This run uses the ASAP7 PDK with modified .lib files. The gates' delay, capacitance and power values were changed, so the results differ from those of the original ASAP7. The other PDK files (.lef, .gds, wire RC) are unchanged.

File: src/rtl/param_serializer.sv
// Parallel-to-serial converter for the UART TX path with a one-word holding buffer.
// A new word can be accepted while the current one shifts, so frames can run back to back.
module param_serializer #(
  parameter int DATA_WIDTH = 8,
  parameter bit MSB_FIRST  = 1'b0,
  parameter bit PAR_ODD    = 1'b0
) (
  input  logic                  clk,
  input  logic                  reset_n,
  input  logic [DATA_WIDTH-1:0] data_in,
  input  logic                  data_valid_in,
  output logic                  data_ready_out,
  input  logic                  ser_en_in,
  output logic                  ser_busy_out,
  output logic                  data_out,
  output logic                  parity_out,
  output logic                  ser_done_out
);

  localparam int CNT_W = (DATA_WIDTH > 1) ? $clog2(DATA_WIDTH) : 1;
  localparam logic [CNT_W-1:0] LAST_BIT = CNT_W'(DATA_WIDTH - 1);

  typedef enum logic {
    IDLE  = 1'b0,
    SHIFT = 1'b1
  } state_t;

  state_t                state_r, state_s;
  logic [DATA_WIDTH-1:0] shift_r, shift_s;
  logic [DATA_WIDTH-1:0] hold_r, hold_s;
  logic                  hold_full_r, hold_full_s;
  logic [CNT_W-1:0]      bit_cnt_r, bit_cnt_s;
  logic                  parity_r, parity_s;
  logic                  done_r, done_s;
  logic                  accept_s;
  logic                  final_s;

  function automatic logic word_parity(input logic [DATA_WIDTH-1:0] w);
    return (^w) ^ PAR_ODD;
  endfunction

  function automatic logic [DATA_WIDTH-1:0] shift_word(input logic [DATA_WIDTH-1:0] w);
    if (MSB_FIRST) begin
      return {w[DATA_WIDTH-2:0], 1'b0};
    end else begin
      return {1'b0, w[DATA_WIDTH-1:1]};
    end
  endfunction

  assign accept_s = data_valid_in && !hold_full_r;
  assign final_s  = (state_r == SHIFT) && ser_en_in && (bit_cnt_r == LAST_BIT);

  // Next-state and datapath decode; final-bit priority is hold reg, then bypass, then idle.
  always_comb begin
    state_s     = state_r;
    shift_s     = shift_r;
    hold_s      = hold_r;
    hold_full_s = hold_full_r;
    bit_cnt_s   = bit_cnt_r;
    parity_s    = parity_r;
    done_s      = 1'b0;
    case (state_r)
      IDLE: begin
        if (accept_s) begin
          shift_s   = data_in;
          parity_s  = word_parity(data_in);
          bit_cnt_s = '0;
          state_s   = SHIFT;
        end else begin
          state_s   = IDLE;
        end
      end
      SHIFT: begin
        if (final_s) begin
          done_s    = 1'b1;
          bit_cnt_s = '0;
          if (hold_full_r) begin
            shift_s     = hold_r;
            parity_s    = word_parity(hold_r);
            hold_full_s = 1'b0;
          end else if (accept_s) begin
            shift_s  = data_in;
            parity_s = word_parity(data_in);
          end else begin
            state_s = IDLE;
          end
        end else begin
          if (ser_en_in) begin
            shift_s   = shift_word(shift_r);
            bit_cnt_s = bit_cnt_r + CNT_W'(1);
          end else begin
            bit_cnt_s = bit_cnt_r;
          end
          if (accept_s) begin
            hold_s      = data_in;
            hold_full_s = 1'b1;
          end else begin
            hold_full_s = hold_full_r;
          end
        end
      end
      default: begin
        state_s = IDLE;
      end
    endcase
  end

  // State register.
  always_ff @(posedge clk or negedge reset_n) begin
    if (!reset_n) begin
      state_r <= IDLE;
    end else begin
      state_r <= state_s;
    end
  end

  // Datapath registers: shift/hold words, counter, parity and done pulse.
  always_ff @(posedge clk or negedge reset_n) begin
    if (!reset_n) begin
      shift_r     <= '0;
      hold_r      <= '0;
      hold_full_r <= 1'b0;
      bit_cnt_r   <= '0;
      parity_r    <= 1'b0;
      done_r      <= 1'b0;
    end else begin
      shift_r     <= shift_s;
      hold_r      <= hold_s;
      hold_full_r <= hold_full_s;
      bit_cnt_r   <= bit_cnt_s;
      parity_r    <= parity_s;
      done_r      <= done_s;
    end
  end

  assign data_ready_out = !hold_full_r;
  assign ser_busy_out   = (state_r == SHIFT);
  assign data_out       = (state_r == SHIFT) ?
                          (MSB_FIRST ? shift_r[DATA_WIDTH-1] : shift_r[0]) : 1'b0;
  assign parity_out     = parity_r;
  assign ser_done_out   = done_r;

endmodule

File: config.mk
export PLATFORM = asap7
export DESIGN_NAME = param_serializer
export DESIGN_NICKNAME = d
export VERILOG_FILES = /design/src/rtl/param_serializer.sv
export SDC_FILE = /design/constraint.sdc
export NUM_CORES = 1
export LEC_CHECK = 0
export ABC_AREA = 1
export BC_NLDM_LIB_FILES = /design/modified/asap7sc7p5t_AO_RVT_FF_nldm_211120.lib /design/modified/asap7sc7p5t_INVBUF_RVT_FF_nldm_220122.lib /design/modified/asap7sc7p5t_OA_RVT_FF_nldm_211120.lib /design/modified/asap7sc7p5t_SIMPLE_RVT_FF_nldm_211120.lib /design/modified/asap7sc7p5t_SEQ_RVT_FF_nldm_220123.lib
export BUFFER_PORTS_ARGS = -buffer_cell BUFx3_ASAP7_75t_R
export CORE_ASPECT_RATIO = 1.1
export CORE_MARGIN = 3
export CORE_UTILIZATION = 40
export CORNER = BC
export CTS_BUF_LIST = BUFx2_ASAP7_75t_R
export DETAILED_ROUTE_END_ITERATION = 10
export PLACE_DENSITY = 0.65
export SLEW_MARGIN = 20
export SYNTH_ARGS = -nofsm -noshare
export SYNTH_HDL_FRONTEND = slang
export SYNTH_SLANG_ARGS = --single-unit
File: constraint.sdc
# times in ps, capacitances in fF
create_clock -name clk -period 510 [get_ports clk]
set_clock_uncertainty 15 [all_clocks]
set_input_delay 76.5 -clock clk [delete_from_list [all_inputs] [get_ports clk]]
set_output_delay 76.5 -clock clk [all_outputs]
set_load 10 [all_outputs]
File: asap7_excerpts/config.mk
# From asap7/config.mk (excerpt)
# The design's config.mk overrides what is set with ?=.
export DONT_USE_CELLS          = *x1p*_ASAP7* *xp*_ASAP7*
export DONT_USE_CELLS          += SDF* ICG*
export IO_PLACER_H             ?= M4
export IO_PLACER_V             ?= M5
export MIN_ROUTING_LAYER       ?= M2
export MIN_CLK_ROUTING_LAYER   ?= M4
export MAX_ROUTING_LAYER       ?= M7
File: asap7_excerpts/tech.lef
# From asap7/lef/asap7_tech_1x_201209.lef (excerpt)
LAYER M1
  TYPE ROUTING ;
  DIRECTION VERTICAL ;
  PITCH 0.036 ;
  WIDTH 0.018 ;
END M1
LAYER M2
  TYPE ROUTING ;
  DIRECTION HORIZONTAL ;
  WIDTH 0.018 ;
  PITCH 0.045 0.036 ;
END M2
LAYER M3
  TYPE ROUTING ;
  DIRECTION VERTICAL ;
  PITCH 0.036 ;
  WIDTH 0.018 ;
END M3
LAYER M4
  TYPE ROUTING ;
  DIRECTION HORIZONTAL ;
  PITCH 0.048 ;
  WIDTH 0.024 ;
END M4
LAYER M5
  TYPE ROUTING ;
  DIRECTION VERTICAL ;
  PITCH 0.048 ;
  WIDTH 0.024 ;
END M5
LAYER M6
  TYPE ROUTING ;
  DIRECTION HORIZONTAL ;
  PITCH 0.064 ;
  WIDTH 0.032 ;
END M6
LAYER M7
  TYPE ROUTING ;
  DIRECTION VERTICAL ;
  PITCH 0.064 ;
  WIDTH 0.032 ;
  TYPE ROUTING ;
  DIRECTION VERTICAL ;
END M7
# From asap7/lef/asap7sc7p5t_28_R_1x_220121a.lef (excerpt)
SITE asap7sc7p5t
  CLASS CORE ;
  SIZE 0.054 BY 0.270 ;
END asap7sc7p5t
File: asap7_excerpts/setRC.tcl
# From asap7/setRC.tcl (excerpt)
# kohm/um and fF/um, for estimates until the routed wires are extracted.
set_layer_rc -layer M2 -resistance 4.62311E-02 -capacitance 1.84542E-01
set_layer_rc -layer M3 -resistance 3.63251E-02 -capacitance 1.53955E-01
set_layer_rc -layer M4 -resistance 2.03083E-02 -capacitance 1.89434E-01
set_layer_rc -layer M5 -resistance 1.93005E-02 -capacitance 1.71593E-01
set_layer_rc -layer M6 -resistance 1.18619E-02 -capacitance 1.76146E-01
set_layer_rc -layer M7 -resistance 1.25311E-02 -capacitance 1.47030E-01
set_wire_rc -signal -resistance 3.23151E-02 -capacitance 1.73323E-01
set_wire_rc -clock -resistance 5.13971E-02 -capacitance 1.44549E-01
File: asap7_excerpts/modified/cells.lib
/* modified .lib (not the original values) */
/* Excerpt of the modified library that the flow read. It holds, for a selection of cell families,
   the type with the most instances after synthesis of run 1. It also covers part of the worst setup
   path after layout of run 1. Delay tables are given for some arcs of that path, cut to the rows
   and columns near its slews and loads. Where several tables fit an arc's edges, the slowest sets
   its delay; tables that set no delay on this path are left out. The other tables are samples, cut
   to their first index points. All files have the units and conditions of the first. Other cells,
   attributes and tables are omitted. */
/* /design/modified/asap7sc7p5t_AO_RVT_FF_nldm_211120.lib (modified) */
library (asap7sc7p5t_AO_RVT_FF_nldm_211120) {
  delay_model : table_lookup;
  capacitive_load_unit (1,ff);
  leakage_power_unit : "1pW";
  time_unit : "1ps";
  voltage_unit : "1V";
  input_threshold_pct_fall : 50;
  input_threshold_pct_rise : 50;
  nom_voltage : 0.77;
  output_threshold_pct_fall : 50;
  output_threshold_pct_rise : 50;
  slew_lower_threshold_pct_fall : 10;
  slew_lower_threshold_pct_rise : 10;
  slew_upper_threshold_pct_fall : 90;
  slew_upper_threshold_pct_rise : 90;
  lu_table_template (delay_template_7x7_x1) {
    variable_1 : input_net_transition;
    variable_2 : total_output_net_capacitance;
  }
  cell (AO21x1_ASAP7_75t_R) {
    area : 0.08748;
    leakage_power () {
      value : 112.361;
    }
    pin (Y) {
      direction : output;
      function : "(A1 * A2) + (B)";
      timing () {
        related_pin : "B";
        timing_sense : positive_unate;
        timing_type : combinational;
        when : "(!A1 * A2)";
        cell_rise (delay_template_7x7_x1) {
          index_1 ("10, 20");
          index_2 ("0.72, 1.44, 2.88");
          values ( \
            "10.6486, 12.5446, 16.0817", \
            "12.558, 14.4931, 18.0656" \
          );
        }
      }
    }
    pin (A1) {
      direction : input;
      capacitance : 0.719209;
    }
    pin (A2) {
      direction : input;
      capacitance : 0.735641;
    }
    pin (B) {
      direction : input;
      capacitance : 0.735977;
    }
  }
}
/* /design/modified/asap7sc7p5t_INVBUF_RVT_FF_nldm_220122.lib (modified) */
library (asap7sc7p5t_INVBUF_RVT_FF_nldm_211120) {
  lu_table_template (delay_template_7x7_x1) {
    variable_1 : input_net_transition;
    variable_2 : total_output_net_capacitance;
  }
  cell (BUFx2_ASAP7_75t_R) {
    area : 0.0729;
    leakage_power () {
      value : 84.3692;
    }
    pin (Y) {
      direction : output;
      function : "A";
      timing () {
        related_pin : "A";
        timing_sense : positive_unate;
        timing_type : combinational;
        cell_rise (delay_template_7x7_x1) {
          index_1 ("5, 10");
          index_2 ("1.44, 2.88, 5.76");
          values ( \
            "12.7047, 14.9943, 19.0544", \
            "14.2312, 16.5151, 20.5776" \
          );
        }
      }
    }
    pin (A) {
      direction : input;
      capacitance : 0.640517;
    }
  }
  cell (INVx1_ASAP7_75t_R) {
    area : 0.04374;
    leakage_power () {
      value : 42.7272;
    }
    pin (Y) {
      direction : output;
      function : "!A";
    }
    pin (A) {
      direction : input;
      capacitance : 0.676879;
    }
  }
  cell (INVx2_ASAP7_75t_R) {
    area : 0.05832;
    pin (Y) {
      direction : output;
      function : "!A";
      timing () {
        related_pin : "A";
        timing_sense : negative_unate;
        timing_type : combinational;
        cell_rise (delay_template_7x7_x1) {
          index_1 ("20, 40");
          index_2 ("5.76, 11.52, 23.04, 46.08");
          values ( \
            "20.4322, 30.2749, 49.7234, 88.6754", \
            "27.2965, 39.143, 58.9591, 97.9683" \
          );
        }
      }
    }
    pin (A) {
      direction : input;
      capacitance : 1.30725;
    }
  }
}
/* /design/modified/asap7sc7p5t_OA_RVT_FF_nldm_211120.lib (modified) */
library (asap7sc7p5t_OA_RVT_FF_nldm_211120) {
  lu_table_template (delay_template_7x7_x1) {
    variable_1 : input_net_transition;
    variable_2 : total_output_net_capacitance;
  }
  power_lut_template (power_template_7x7_x1) {
    variable_1 : input_transition_time;
    variable_2 : total_output_net_capacitance;
  }
  cell (OAI21x1_ASAP7_75t_R) {
    area : 0.11664;
    leakage_power () {
      value : 123.626;
    }
    pin (Y) {
      direction : output;
      function : "(!A1 * !A2) + (!B)";
      timing () {
        related_pin : "A1";
        timing_sense : negative_unate;
        timing_type : combinational;
        cell_rise (delay_template_7x7_x1) {
          index_1 ("5, 10");
          index_2 ("0.72, 1.44");
          values ( \
            "7.09041, 8.87224", \
            "8.49045, 10.2443" \
          );
        }
      }
      internal_power () {
        related_pin : "B";
        when : "(!A1 * A2)";
        rise_power (power_template_7x7_x1) {
          index_1 ("5, 10, 20");
          index_2 ("0.72, 1.44");
          values ( \
            "0.430398, 0.43872", \
            "0.420427, 0.425449", \
            "0.420546, 0.424357" \
          );
        }
      }
    }
    pin (A1) {
      direction : input;
      capacitance : 1.20203;
    }
    pin (A2) {
      direction : input;
      capacitance : 1.04655;
    }
    pin (B) {
      direction : input;
      capacitance : 1.33752;
    }
  }
}
/* /design/modified/asap7sc7p5t_SIMPLE_RVT_FF_nldm_211120.lib (modified) */
library (asap7sc7p5t_SIMPLE_RVT_FF_nldm_250407) {
  lu_table_template (delay_template_7x7) {
    variable_1 : input_net_transition;
    variable_2 : total_output_net_capacitance;
  }
  power_lut_template (power_template_7x7) {
    variable_1 : input_transition_time;
    variable_2 : total_output_net_capacitance;
  }
  cell (AND2x2_ASAP7_75t_R) {
    area : 0.08748;
    cell_leakage_power : 64.8865;
    leakage_power () {
      value : 64.8865;
    }
    pin (Y) {
      direction : output;
      function : "(A * B)";
      timing () {
        related_pin : "A";
        timing_sense : positive_unate;
        timing_type : combinational;
        cell_fall (delay_template_7x7) {
          index_1 ("80, 160, 320");
          index_2 ("2.88, 5.76, 11.52");
          values ( \
            "40.3578, 45.0508, 53.2771", \
            "53.0665, 58.1255, 66.5565", \
            "72.0374, 77.633, 86.5649" \
          );
        }
      }
    }
    pin (A) {
      direction : input;
      capacitance : 0.656011;
    }
    pin (B) {
      direction : input;
      capacitance : 0.669333;
    }
  }
  cell (NAND2x1_ASAP7_75t_R) {
    area : 0.08748;
    cell_leakage_power : 57.688;
    leakage_power () {
      value : 57.688;
    }
    pin (Y) {
      direction : output;
      function : "(!A) + (!B)";
      timing () {
        related_pin : "A";
        timing_sense : negative_unate;
        timing_type : combinational;
        cell_rise (delay_template_7x7) {
          index_1 ("5, 10, 20");
          index_2 ("0.72, 1.44");
          values ( \
            "12.0977, 15.2212", \
            "14.6546, 17.7968", \
            "19.1791, 22.9178" \
          );
        }
      }
    }
    pin (A) {
      direction : input;
      capacitance : 1.13293;
    }
    pin (B) {
      direction : input;
      capacitance : 1.13458;
    }
  }
  cell (NOR2x1_ASAP7_75t_R) {
    area : 0.08748;
    cell_leakage_power : 42.2031;
    leakage_power () {
      value : 42.2031;
    }
    pin (Y) {
      direction : output;
      function : "(!A * !B)";
      timing () {
        related_pin : "B";
        timing_sense : negative_unate;
        timing_type : combinational;
        cell_rise (delay_template_7x7) {
          index_1 ("40, 80");
          index_2 ("0.72, 1.44");
          values ( \
            "9.87916, 12.991", \
            "12.549, 16.6232" \
          );
        }
      }
      internal_power () {
        related_pin : "B";
        rise_power (power_template_7x7) {
          index_1 ("5, 10");
          index_2 ("0.72, 1.44");
          values ( \
            "0.839199, 0.858593", \
            "0.817636, 0.83372" \
          );
        }
      }
    }
    pin (A) {
      direction : input;
      capacitance : 1.15481;
    }
    pin (B) {
      direction : input;
      capacitance : 1.17044;
    }
  }
  cell (TIEHIx1_ASAP7_75t_R) {
    area : 0.04374;
    cell_leakage_power : 1.31457;
    leakage_power () {
      value : 1.31457;
    }
    pin (H) {
      direction : output;
      function : "1";
    }
  }
  cell (XNOR2x2_ASAP7_75t_R) {
    area : 0.16038;
    cell_leakage_power : 231.548;
    leakage_power () {
      value : 231.548;
    }
    pin (Y) {
      direction : output;
      function : "(A * B) + (!A * !B)";
      timing () {
        related_pin : "A";
        timing_sense : non_unate;
        timing_type : combinational;
        cell_rise (delay_template_7x7) {
          index_1 ("5, 10");
          index_2 ("1.44, 2.88, 5.76");
          values ( \
            "29.6515, 32.8939, 38.7151", \
            "31.3037, 34.5538, 40.3692" \
          );
        }
      }
    }
    pin (A) {
      direction : input;
      capacitance : 0.865792;
    }
    pin (B) {
      direction : input;
      capacitance : 0.811472;
    }
  }
}
/* /design/modified/asap7sc7p5t_SEQ_RVT_FF_nldm_220123.lib (modified) */
library (asap7sc7p5t_SEQ_RVT_FF_nldm_220123) {
  lu_table_template (delay_template_7x7) {
    variable_1 : input_net_transition;
    variable_2 : total_output_net_capacitance;
  }
  power_lut_template (passive_power_template_7x1) {
    variable_1 : input_transition_time;
  }
  cell (DFFASRHQNx1_ASAP7_75t_R) {
    area : 0.37908;
    leakage_power () {
      value : 143.003;
    }
    pin (QN) {
      direction : output;
      function : "IQN";
      timing () {
        related_pin : "CLK";
        timing_sense : non_unate;
        timing_type : rising_edge;
        cell_fall (delay_template_7x7) {
          index_1 ("20, 40");
          index_2 ("11.52, 23.04");
          values ( \
            "74.7373, 101.887", \
            "78.8091, 105.992" \
          );
        }
      }
    }
    pin (CLK) {
      direction : input;
      capacitance : 0.4629;
      internal_power () {
        when : "(!D * !RESETN * !SETN * !QN)";
        rise_power (passive_power_template_7x1) {
          index_1 ("5, 10, 20");
          values ( \
            "0.50175, 0.49449, 0.487458" \
          );
        }
      }
    }
    pin (D) {
      direction : input;
      capacitance : 0.573555;
    }
    pin (RESETN) {
      direction : input;
      capacitance : 0.738676;
    }
    pin (SETN) {
      direction : input;
      capacitance : 1.0713;
    }
    ff (IQN,IQNN) {
      clear : "!SETN";
      clocked_on : "CLK";
      next_state : "!D";
      preset : "!RESETN";
    }
  }
}
Results with the modified .lib:
# ---- Use of the excerpt's cells after synthesis of run 1
# lib_cell n total_area_um2
set synth_cells_by_type {}
lappend synth_cells_by_type {NOR2x1 67 5.861}
lappend synth_cells_by_type {INVx1 28 1.225}
lappend synth_cells_by_type {DFFASRHQNx1 23 8.719}
lappend synth_cells_by_type {AO21x1 17 1.487}
lappend synth_cells_by_type {OAI21x1 13 1.516}
lappend synth_cells_by_type {XNOR2x2 7 1.123}
lappend synth_cells_by_type {NAND2x1 4 0.350}
lappend synth_cells_by_type {BUFx2 4 0.292}
lappend synth_cells_by_type {INVx2 4 0.233}
lappend synth_cells_by_type {AND2x2 3 0.262}
lappend synth_cells_by_type {TIEHIx1 1 0.044}
lappend synth_cells_by_type {{types not in the excerpt (15)} 42 5.511}
lappend synth_cells_by_type {total 213 26.623}

# ---- Slew, load and delay along the final worst setup path of run 1
# With extracted wires. A load is pins plus wire; the timer also models wire resistance, so a delay can differ from the table's value at that load.
dict set report layout_path_start {
  path_type {reg-to-reg}
  launch_clock_arrival_ps 35.5
}
# lib_cell pins edges wire_delay_in_ps in_slew_ps load_cap_fF arc_delay_ps
set layout_path_arcs {}
lappend layout_path_arcs {DFFASRHQNx1 {CLK to QN} {rise to fall} 0.0 31.5 14.15 82.3}
lappend layout_path_arcs {AND2x2 {A to Y} {fall to fall} 0.7 82.2 4.97 44.0}
lappend layout_path_arcs {INVx2 {A to Y} {fall to rise} 0.3 21.0 16.07 37.0}
lappend layout_path_arcs {NOR2x2 {A to Y} {rise to fall} 0.4 68.8 18.14 38.3}
lappend layout_path_arcs {NOR2x1 {B to Y} {fall to rise} 3.0 55.9 0.88 11.7}
lappend layout_path_arcs {AO21x1 {B to Y} {rise to rise} 0.1 15.2 0.75 11.7}
dict set report layout_capture {
  t_arrival_ps 265.1
  required_ps 519.7
  slack_ps 254.6
}

Results with the modified .lib:
==> results of run 1 <==
[cell families (layout without fill, tap and decap cells)]
family	count (synthesis)	count (layout)	synth area share
flip-flops	23	23	0.327
AND/OR/NAND/NOR	80	80	0.274
buffers and inverters	40	53	0.0838
XOR/XNOR	13	13	0.0783
AO/OA/AOI/OAI	56	56	0.235
other	1	23	0.00164
[state kept, by name, indices dropped and copies added, names as in the netlist]
signal and flops:
hold_full_r 1, bit_cnt_r 3, hold_r 8, ser_done_out 1, parity_out 1, shift_r 8
ser_busy_out 1
[layer usage]
layer  vias to the layer above  GRT usage  share of wire
M6                           0          0              0
M2                         958     0.0662           0.41
M5                           0    0.00839          0.033
M3                          48     0.0588           0.49
M1                         714          -              -
M4                          12     0.0111          0.062
M7                           -          0              0
[where the power goes]
part / switching, mW / total (mW) / internal (mW)
logic: 0.148 / 0.292 / 0.144
clock network: 0.0225 / 0.0322 / 0.00973
registers: 0.0488 / 0.198 / 0.149
total: 0.219 / 0.521 / 0.302
[layout make-up]
type,instances,area share
clock buffers,3,0.00720
clock inverters,1,0.00288
inverters,33,0.0514
multi-input cells,149,0.515
flip-flops and latches,23,0.287
well taps,60,0.0576
tie cells,23,0.0331
repair buffers,16,0.0461
[worst paths after layout]
check / startpoint / to / cells after the start
worst max-delay path: hold_full_r / hold_r[1] / 5
worst min-delay path: reset_n / bit_cnt_r[0] / 1
worst max register to register: hold_full_r / hold_r[1] / 5
worst min register to register: shift_r[7] / shift_r[7] / 1
max in group asynchronous: reset_n / hold_r[3] / 1
min in group clk: shift_r[7] / shift_r[7] / 1
[critical path, stage by stage, from the launching register on]
cell and delay (ps):
DFFASRHQNx1 82, AND2x2 44, INVx2 37, NOR2x2 38, NOR2x1 12, AO21x1 12
[cells in the final DEF (no fill, tap or decap)]
cell	n
XOR2x2	6
AND2x2	3
BUFx3	16
TIEHIx1	23
NOR2x2	3
OA21x2	7
DFFASRHQNx1	23
OAI21x1	13
INVx1	28
NOR2x1	67
AOI21x1	6
BUFx2	3
INVx5	1
NAND2x1	4
XNOR2x2	7
AND2x4	1
NAND2x2	1
OAI22x1	6
AND3x1	1
AO21x1	17
AOI221x1	1
AO32x1	1
AOI22x1	3
AO21x2	2
INVx2	4
INVx4	1
==> run_results.csv, run 1 <==
group,metric,value,unit
status,outcome,"complete, no violations",
layout,diodes,0,
sta,slew_headroom,0.710,
job,max-cap-violations,0,
floorplan,initial_core_util,0.426,
clock_tree,path_clk_slew,32,ps
critical_path,start_kind,"flop",
place,io_buffers,16,
yosys,synth_top_area_frac,0.327,
yosys,synth_seq_cells,23,
sta,hold_viol_final,0,
yosys,yosysMostFrequentCell,"NOR2x1",
layout,multi_input_area,15.6,um2
yosys,synth_ff_type,"DFFASRHQNx1",
sta,fin_crit_sh,0.501,
layout,nets,261,
hold_path,hp-class,"in2async",
place,dp_slack,259,ps
routing,wl,481,um
sta,timing.hold.ws,21.5,ps
floorplan,die_area,201,um2
clock_tree,numCtsBuffers,3,
clock_tree,postCtsResizedCells,0,
critical_path,crit_type,"reg2reg",
global_routing,grtUsageTotal,0.0299,
sta,worst_pin_slew,92.9,ps
yosys,ys_types,26,
floorplan,io_pins,17,
routing,m4_length,30,um
yosys,avgSynthCellArea,0.125,um2
routing,dr_wl_m3,236,um
yosys,synth.area.top_cells,"DFFASRHQNx1, NOR2x1, OAI21x1",
place,place_area,30.1,um2
global_routing,grt_pass1_vias,1634,
layout,finish.utilization,0.486,
critical_path,cp_max_fo,17,
yosys,synth_area_leader_cell,"DFFASRHQNx1",
clock_tree,postCtsSetupBuffers,0,
clock_tree,htree_num_levels,1,
power_and_ir_drop,leakage,16.5,nW
power_and_ir_drop,ir_drop,3.37,mV
yosys,yosys-top-cells-count,"NOR2x1, INVx1, DFFASRHQNx1",
layout,syn_to_final_growth,14.1,%
clock_tree,cts_tree,"done",
power_and_ir_drop,powerDensity,17200,nW/um2
sta,final-setup-viol-count,0,
place,place_hpwl,399,um
sta,slew_viol_final,0,
routing,ant_nets,0,
critical_path,end_kind,"flop",
routing,wl_m2,196,um
layout,fin_area,30.4,um2
routing,route.vias.total,1732,
floorplan,dieWidth,13.8,um
layout,layout-drive-gt1-share,0.222,
yosys,synth_area,26.6,um2
power_and_ir_drop,power,521,uW
sta,max_clock_freq,3910,MHz
clock_tree,clkSinkCount,23,
yosys,async_reset_ff_frac,1.00,
yosys,yosysWarnings,1,
critical_path,critPathRequiredTime,520,ps
yosys,synth-seq-area-share,0.327,
clock_tree,cts_hold_buf,0,
place,dp.cells,304,
clock_tree,cts_buffer_depth,2,
layout,regArea,8.72,um2
sta,rsz0062_at_grt,"no",
global_routing,grt_pass1_wl,786,um
floorplan,dieHeight,14.6,um
clock_tree,clk_latency,38,ps
global_routing,grt-ovfl-total,0,
sta,setup_ws,255,ps
layout,final_cells,308,
clock_tree,cts_root_buf,"BUFx2",
sta,fin_crit,255,ps
routing,vias_per_cell,5.62,
layout,fill_cells,357,
routing,drt_iter0_markers,30,
routing,drt_first_pass_iters,2,
yosys,syn_inst,213,
routing,post-route-drc-count,0,
critical_path,reg2reg_slack,255,ps
place,routabilityCongestion,0.515,
floorplan,rows,30,
floorplan,design.core.area,62.5,um2
critical_path,cp.arrival,265,ps
sta,setup_tns,0,ps
global_routing,grt_max_degree,24,
routing,wl_per_cell,1.56,um
No activity file was read; power rests on OpenSTA's default activity.
==> run 2: changes to the inputs <==
- clock period: 510 -> 250 ps (I/O delays scaled with it)
Results with the modified .lib:
==> run_results.csv, run 2 (same netlist as run 1, synthesis figures left out) <==
group,metric,value,unit
status,outcome,"complete, no violations",
power_and_ir_drop,power.internal,626,uW
layout,layout-drive-gt1-share,0.263,
routing,ant_nets,0,
clock_tree,path_clk_slew,28,ps
routing,post-route-drc-count,0,
clock_tree,clk_latency,37,ps
routing,dr_wl_m3,247,um
power_and_ir_drop,combPwrFrac,0.577,
power_and_ir_drop,powerDensity,34100,nW/um2
floorplan,dieHeight,14.6,um
power_and_ir_drop,p_sw,444,uW
place,place_hpwl,401,um
power_and_ir_drop,switching_share,0.415,
sta,rsz0062_at_grt,"no",
layout,nets,275,
floorplan,die_area,201,um2
critical_path,critPathRequiredTime,198,ps
power_and_ir_drop,leakage,17.1,nW
routing,wl,497,um
power_and_ir_drop,ir_drop,5.36,mV
power_and_ir_drop,pwr-share-clk,0.060,
sta,final-setup-viol-count,0,
critical_path,crit_type,"reg2out",
routing,m4_length,40,um
global_routing,grt_pass1_vias,1656,
clock_tree,cts_tree,"done",
critical_path,cp_max_fo,7,
clock_tree,clkSinkCount,23,
sta,hold_viol_final,0,
global_routing,grt_max_degree,18,
sta,slew_headroom,0.777,
sta,max_clock_freq,4660,MHz
layout,final_common_cell,"NOR2x1",
routing,wl_per_cell,1.54,um
sta,setup_tns,0,ps
place,routabilityCongestion,0.511,
sta,slew_viol_final,0,
power_and_ir_drop,sequentialPowerShare,0.363,
hold_path,hp-class,"in2reg",
layout,final_cells,322,
global_routing,grt-ovfl-total,0,
layout,syn_to_final_growth,18.0,%
floorplan,rows,30,
floorplan,io_pins,17,
layout,final_cell_mix,"NOR2x1, INVx1, DFFASRHQNx1, TIEHIx1, BUFx3",
layout,finish.utilization,0.502,
layout,diodes,0,
routing,drt_first_pass_iters,2,
layout,top_regs,"hold_r: 8 flops, shift_r: 8 flops, bit_cnt_r: 3 flops",
clock_tree,htree_num_levels,1,
global_routing,grt_pass1_wl,823,um
critical_path,cp.arrival,162,ps
clock_tree,cts_buffer_depth,2,
sta,fin_crit,214,ps
global_routing,grtUsageTotal,0.0313,
routing,route.vias.total,1771,
sta,worst_pin_slew,71.2,ps
clock_tree,numCtsBuffers,3,
place,dp.cells,306,
critical_path,end_kind,"output port",
floorplan,dieWidth,13.8,um
sta,fin_crit_sh,0.858,
routing,wl_m2,191,um
routing,drt_iter0_markers,43,
clock_tree,postCtsSetupBuffers,0,
job,max-cap-violations,0,
clock_tree,cts_root_buf,"BUFx2",
power_and_ir_drop,power,1.07,mW
critical_path,start_kind,"flop",
sta,timing.hold.ws,9.48,ps
floorplan,design.core.area,62.5,um2
floorplan,initial_core_util,0.426,
place,io_buffers,16,
routing,vias_per_cell,5.50,
[run 2: changes by cell type in the layout (fill, tap and decap cells not counted)]
cell and change:
BUFx2 +13, INVx4 -1, BUFx3 +2
[run 2: critical path: stages (launching register included)]
cell	delay, ps
DFFASRHQNx1	68
BUFx3	27
NOR2x1	7
BUFx3	20
[run 2: area by class of cell]
type / instances / area, um2
multi-input combinational: 149 / 15.6
sequential: 23 / 8.72
tap: 60 / 1.75
clock buffer: 4 / 0.292
inverter: 33 / 1.56
timing repair buffer: 30 / 2.45
tie: 23 / 1.01
fill: 365 / 31.1
[run 2: worst paths after layout]
check                             start            to  slack (ps)  cells past startpoint
setup / recovery           ser_busy_out      data_out          36                      3
hold / removal               data_in[5]     hold_r[5]           9                      3
setup reg to reg           ser_busy_out    shift_r[3]          45                      6
hold reg to reg              shift_r[7]    shift_r[7]          30                      1
max in group asynchronous       reset_n  ser_busy_out         162                      5
min in group asynchronous       reset_n     hold_r[0]          11                      4
[run 2: repair_timing]
item	CTS	global route
endpoints found under the hold margin	30	1
gates resized for setup	0	0
hold buffers	11	1
[run 2: power by group through the flow]
stage	Sequential (mW)	Clock [mW]	Combinational [mW]
2_1_floorplan	0.381	0	0.574
5_1_grt	0.396	0.0685	0.650
4_1_cts	0.390	0.0658	0.623
6_report	0.389	0.0641	0.618
3_5_place_dp	0.397	0	0.617
3_3_place_gp	0.396	0	0.613
[run 2: stage by stage]
stage	worst slack, ps	instance area (um2)
floorplan	26.2	27.6
global placement	46.0	30.2
detailed placement	44.3	30.2
CTS	35.2	31.3
global route	30.5	31.4
finish	35.6	31.4
[run 2: metal layers]
layer | share of wire | GRT usage
M2 | 0.38 | 0.0684
M3 | 0.50 | 0.0621
M4 | 0.080 | 0.00990
M5 | 0.036 | 0.0106
M6 | 0 | 0
M7 | 0 | 0
==> run 3: changes to the inputs <==
- CORE_MARGIN: 3 -> 1
- CORE_UTILIZATION: 40 -> 62
- PLACE_DENSITY: 0.65 -> 0.9
Results with the modified .lib:
==> run_results.csv, run 3 (same netlist as run 1, synthesis figures left out) <==
group,metric,value,unit
status,outcome,"complete, no violations",
power_and_ir_drop,pwr-share-clk,0.056,
sta,setup_ws,41.3,ps
layout,syn_to_final_growth,16.3,%
place,routabilityCongestion,0.493,
floorplan,rows,25,
clock_tree,numCtsBuffers,3,
layout,finish.utilization,0.738,
sta,setup_tns,0,ps
hold_path,hp-class,"in2reg",
power_and_ir_drop,ir_drop,6.25,mV
floorplan,dieWidth,8.25,um
critical_path,crit_type,"reg2out",
place,io_buffers,16,
power_and_ir_drop,combPwrFrac,0.581,
clock_tree,cts_tree,"done",
sta,worst_pin_slew,71.0,ps
layout,final_cell_mix,"NOR2x1, INVx1, DFFASRHQNx1, TIEHIx1, BUFx3",
place,dp_slack,45.5,ps
critical_path,r2r_end,"hold_r[0]",
power_and_ir_drop,switching_share,0.417,
routing,drt_iter0_markers,28,
routing,ant_nets,0,
place,place_hpwl,344,um
power_and_ir_drop,leakage,17.0,nW
layout,top_regs,"hold_r: 8 flops, shift_r: 8 flops, bit_cnt_r: 3 flops",
clock_tree,htree_num_levels,1,
global_routing,grt_pass1_vias,1697,
layout,final_common_cell,"NOR2x1",
power_and_ir_drop,powerDensity,34500,nW/um2
floorplan,dieHeight,8.87,um
sta,fin_crit_sh,0.835,
floorplan,io_pins,17,
floorplan,die_area,73.2,um2
critical_path,regToRegStartpoint,"hold_full_r",
sta,rsz0062_at_grt,"no",
clock_tree,cts_hold_buf,9,
clock_tree,postCtsSetupBuffers,0,
global_routing,grt-ovfl-total,0,
clock_tree,cts_buffer_depth,2,
floorplan,design.core.area,41.9,um2
sta,slew_headroom,0.778,
clock_tree,clkSinkCount,23,
job,max-cap-violations,0,
clock_tree,path_clk_slew,27,ps
global_routing,grtUsageTotal,0.0801,
critical_path,end_kind,"output port",
critical_path,start_kind,"flop",
layout,diodes,0,
routing,post-route-drc-count,0,
hold_path,min_path_cells,3,
floorplan,initial_core_util,0.635,
routing,drt_first_pass_iters,2,
sta,timing.hold.ws,9.85,ps
sta,fin_crit,209,ps
layout,nets,273,
critical_path,reg2reg_slack,48,ps
power_and_ir_drop,power.internal,622,uW
power_and_ir_drop,p_sw,445,uW
critical_path,reg2regPathDepth,5,
hold_path,min-delay-start,"data_in[4]",
sta,slew_viol_final,0,
critical_path,critPathRequiredTime,198,ps
layout,fill_cells,225,
sta,max_clock_freq,4790,MHz
critical_path,cp_max_fo,6,
layout,layout-drive-gt1-share,0.258,
power_and_ir_drop,sequentialPowerShare,0.363,
sta,hold_viol_final,0,
routing,route.vias.total,1840,
global_routing,grt_max_degree,24,
hold_path,hold_end,"hold_r[4]",
clock_tree,cts_root_buf,"BUFx2",
routing,wl,429,um
global_routing,grt_pass1_wl,741,um
routing,vias_per_cell,5.94,
sta,final-setup-viol-count,0,
clock_tree,postCtsResizedCells,0,
clock_tree,clk_latency,36,ps
routing,wl_per_cell,1.38,um
critical_path,cp.arrival,156,ps
## run 3: changes by cell type in the layout (fill, tap and decap cells not counted)
| cell | change |
|---|---|
| BUFx2 | -3 |
| INVx2 | +1 |
## run 3: worst max-delay path, stage by stage, from the launching register on
cell and delay [ps]:
DFFASRHQNx1 63, BUFx3 27, NOR2x1 8, BUFx3 21
## run 3: metal layers
layer / GRT usage / wire, um / vias to the layer above
M1: - / - / 738
M2: 0.175 / 154 / 991
M3: 0.168 / 226 / 98
M4: 0.0188 / 36 / 13
M5: 0.0258 / 11 / 0
M6: 0 / 0 / 0
M7: 0 / 0 / -
## run 3: stage by stage
| stage | std cells | total power, mW | instance area, um2 |
|---|---|---|---|
| CTS | 309 | 1.07 | 30.9 |
| detailed placement | 296 | 1.01 | 29.9 |
| finish | 310 | 1.07 | 31.0 |
| floorplan | 235 | 0.955 | 27.6 |
| global route | 310 | 1.10 | 31.0 |
| global placement | 296 | 1.00 | 29.9 |
## run 3: power groups by stage
stage          sequential [mW]  clock [mW]  combinational (mW)
3_5_place_dp             0.394           0               0.615
6_report                 0.388      0.0598               0.620
4_1_cts                  0.388      0.0603               0.619
5_1_grt                  0.394      0.0639               0.644
2_1_floorplan            0.381           0               0.574
3_3_place_gp             0.394           0               0.607
## run 3: cell type report
type / count / area (um2) / share of cell area
flip-flops and latches: 23 / 8.72 / 0.282
repair buffers: 28 / 2.30 / 0.0744
multi-input cells: 149 / 15.6 / 0.505
well taps: 50 / 1.46 / 0.0471
clock buffers: 3 / 0.219 / 0.00707
inverters: 33 / 1.56 / 0.0504
tie cells: 23 / 1.01 / 0.0325
clock inverters: 1 / 0.0583 / 0.00188
## run 3: worst max-delay path by stage
stage	from	endpoint	slack [ps]	cells past startpoint
5_1_grt	ser_busy_out	data_out	36	3
3_3_place_gp	data_valid_in	hold_r[1]	49	6
3_5_place_dp	data_valid_in	hold_r[6]	45	6
4_1_cts	ser_busy_out	data_out	41	3
2_1_floorplan	hold_full_r	shift_r[1]	26	6
6_report	ser_busy_out	data_out	41	3
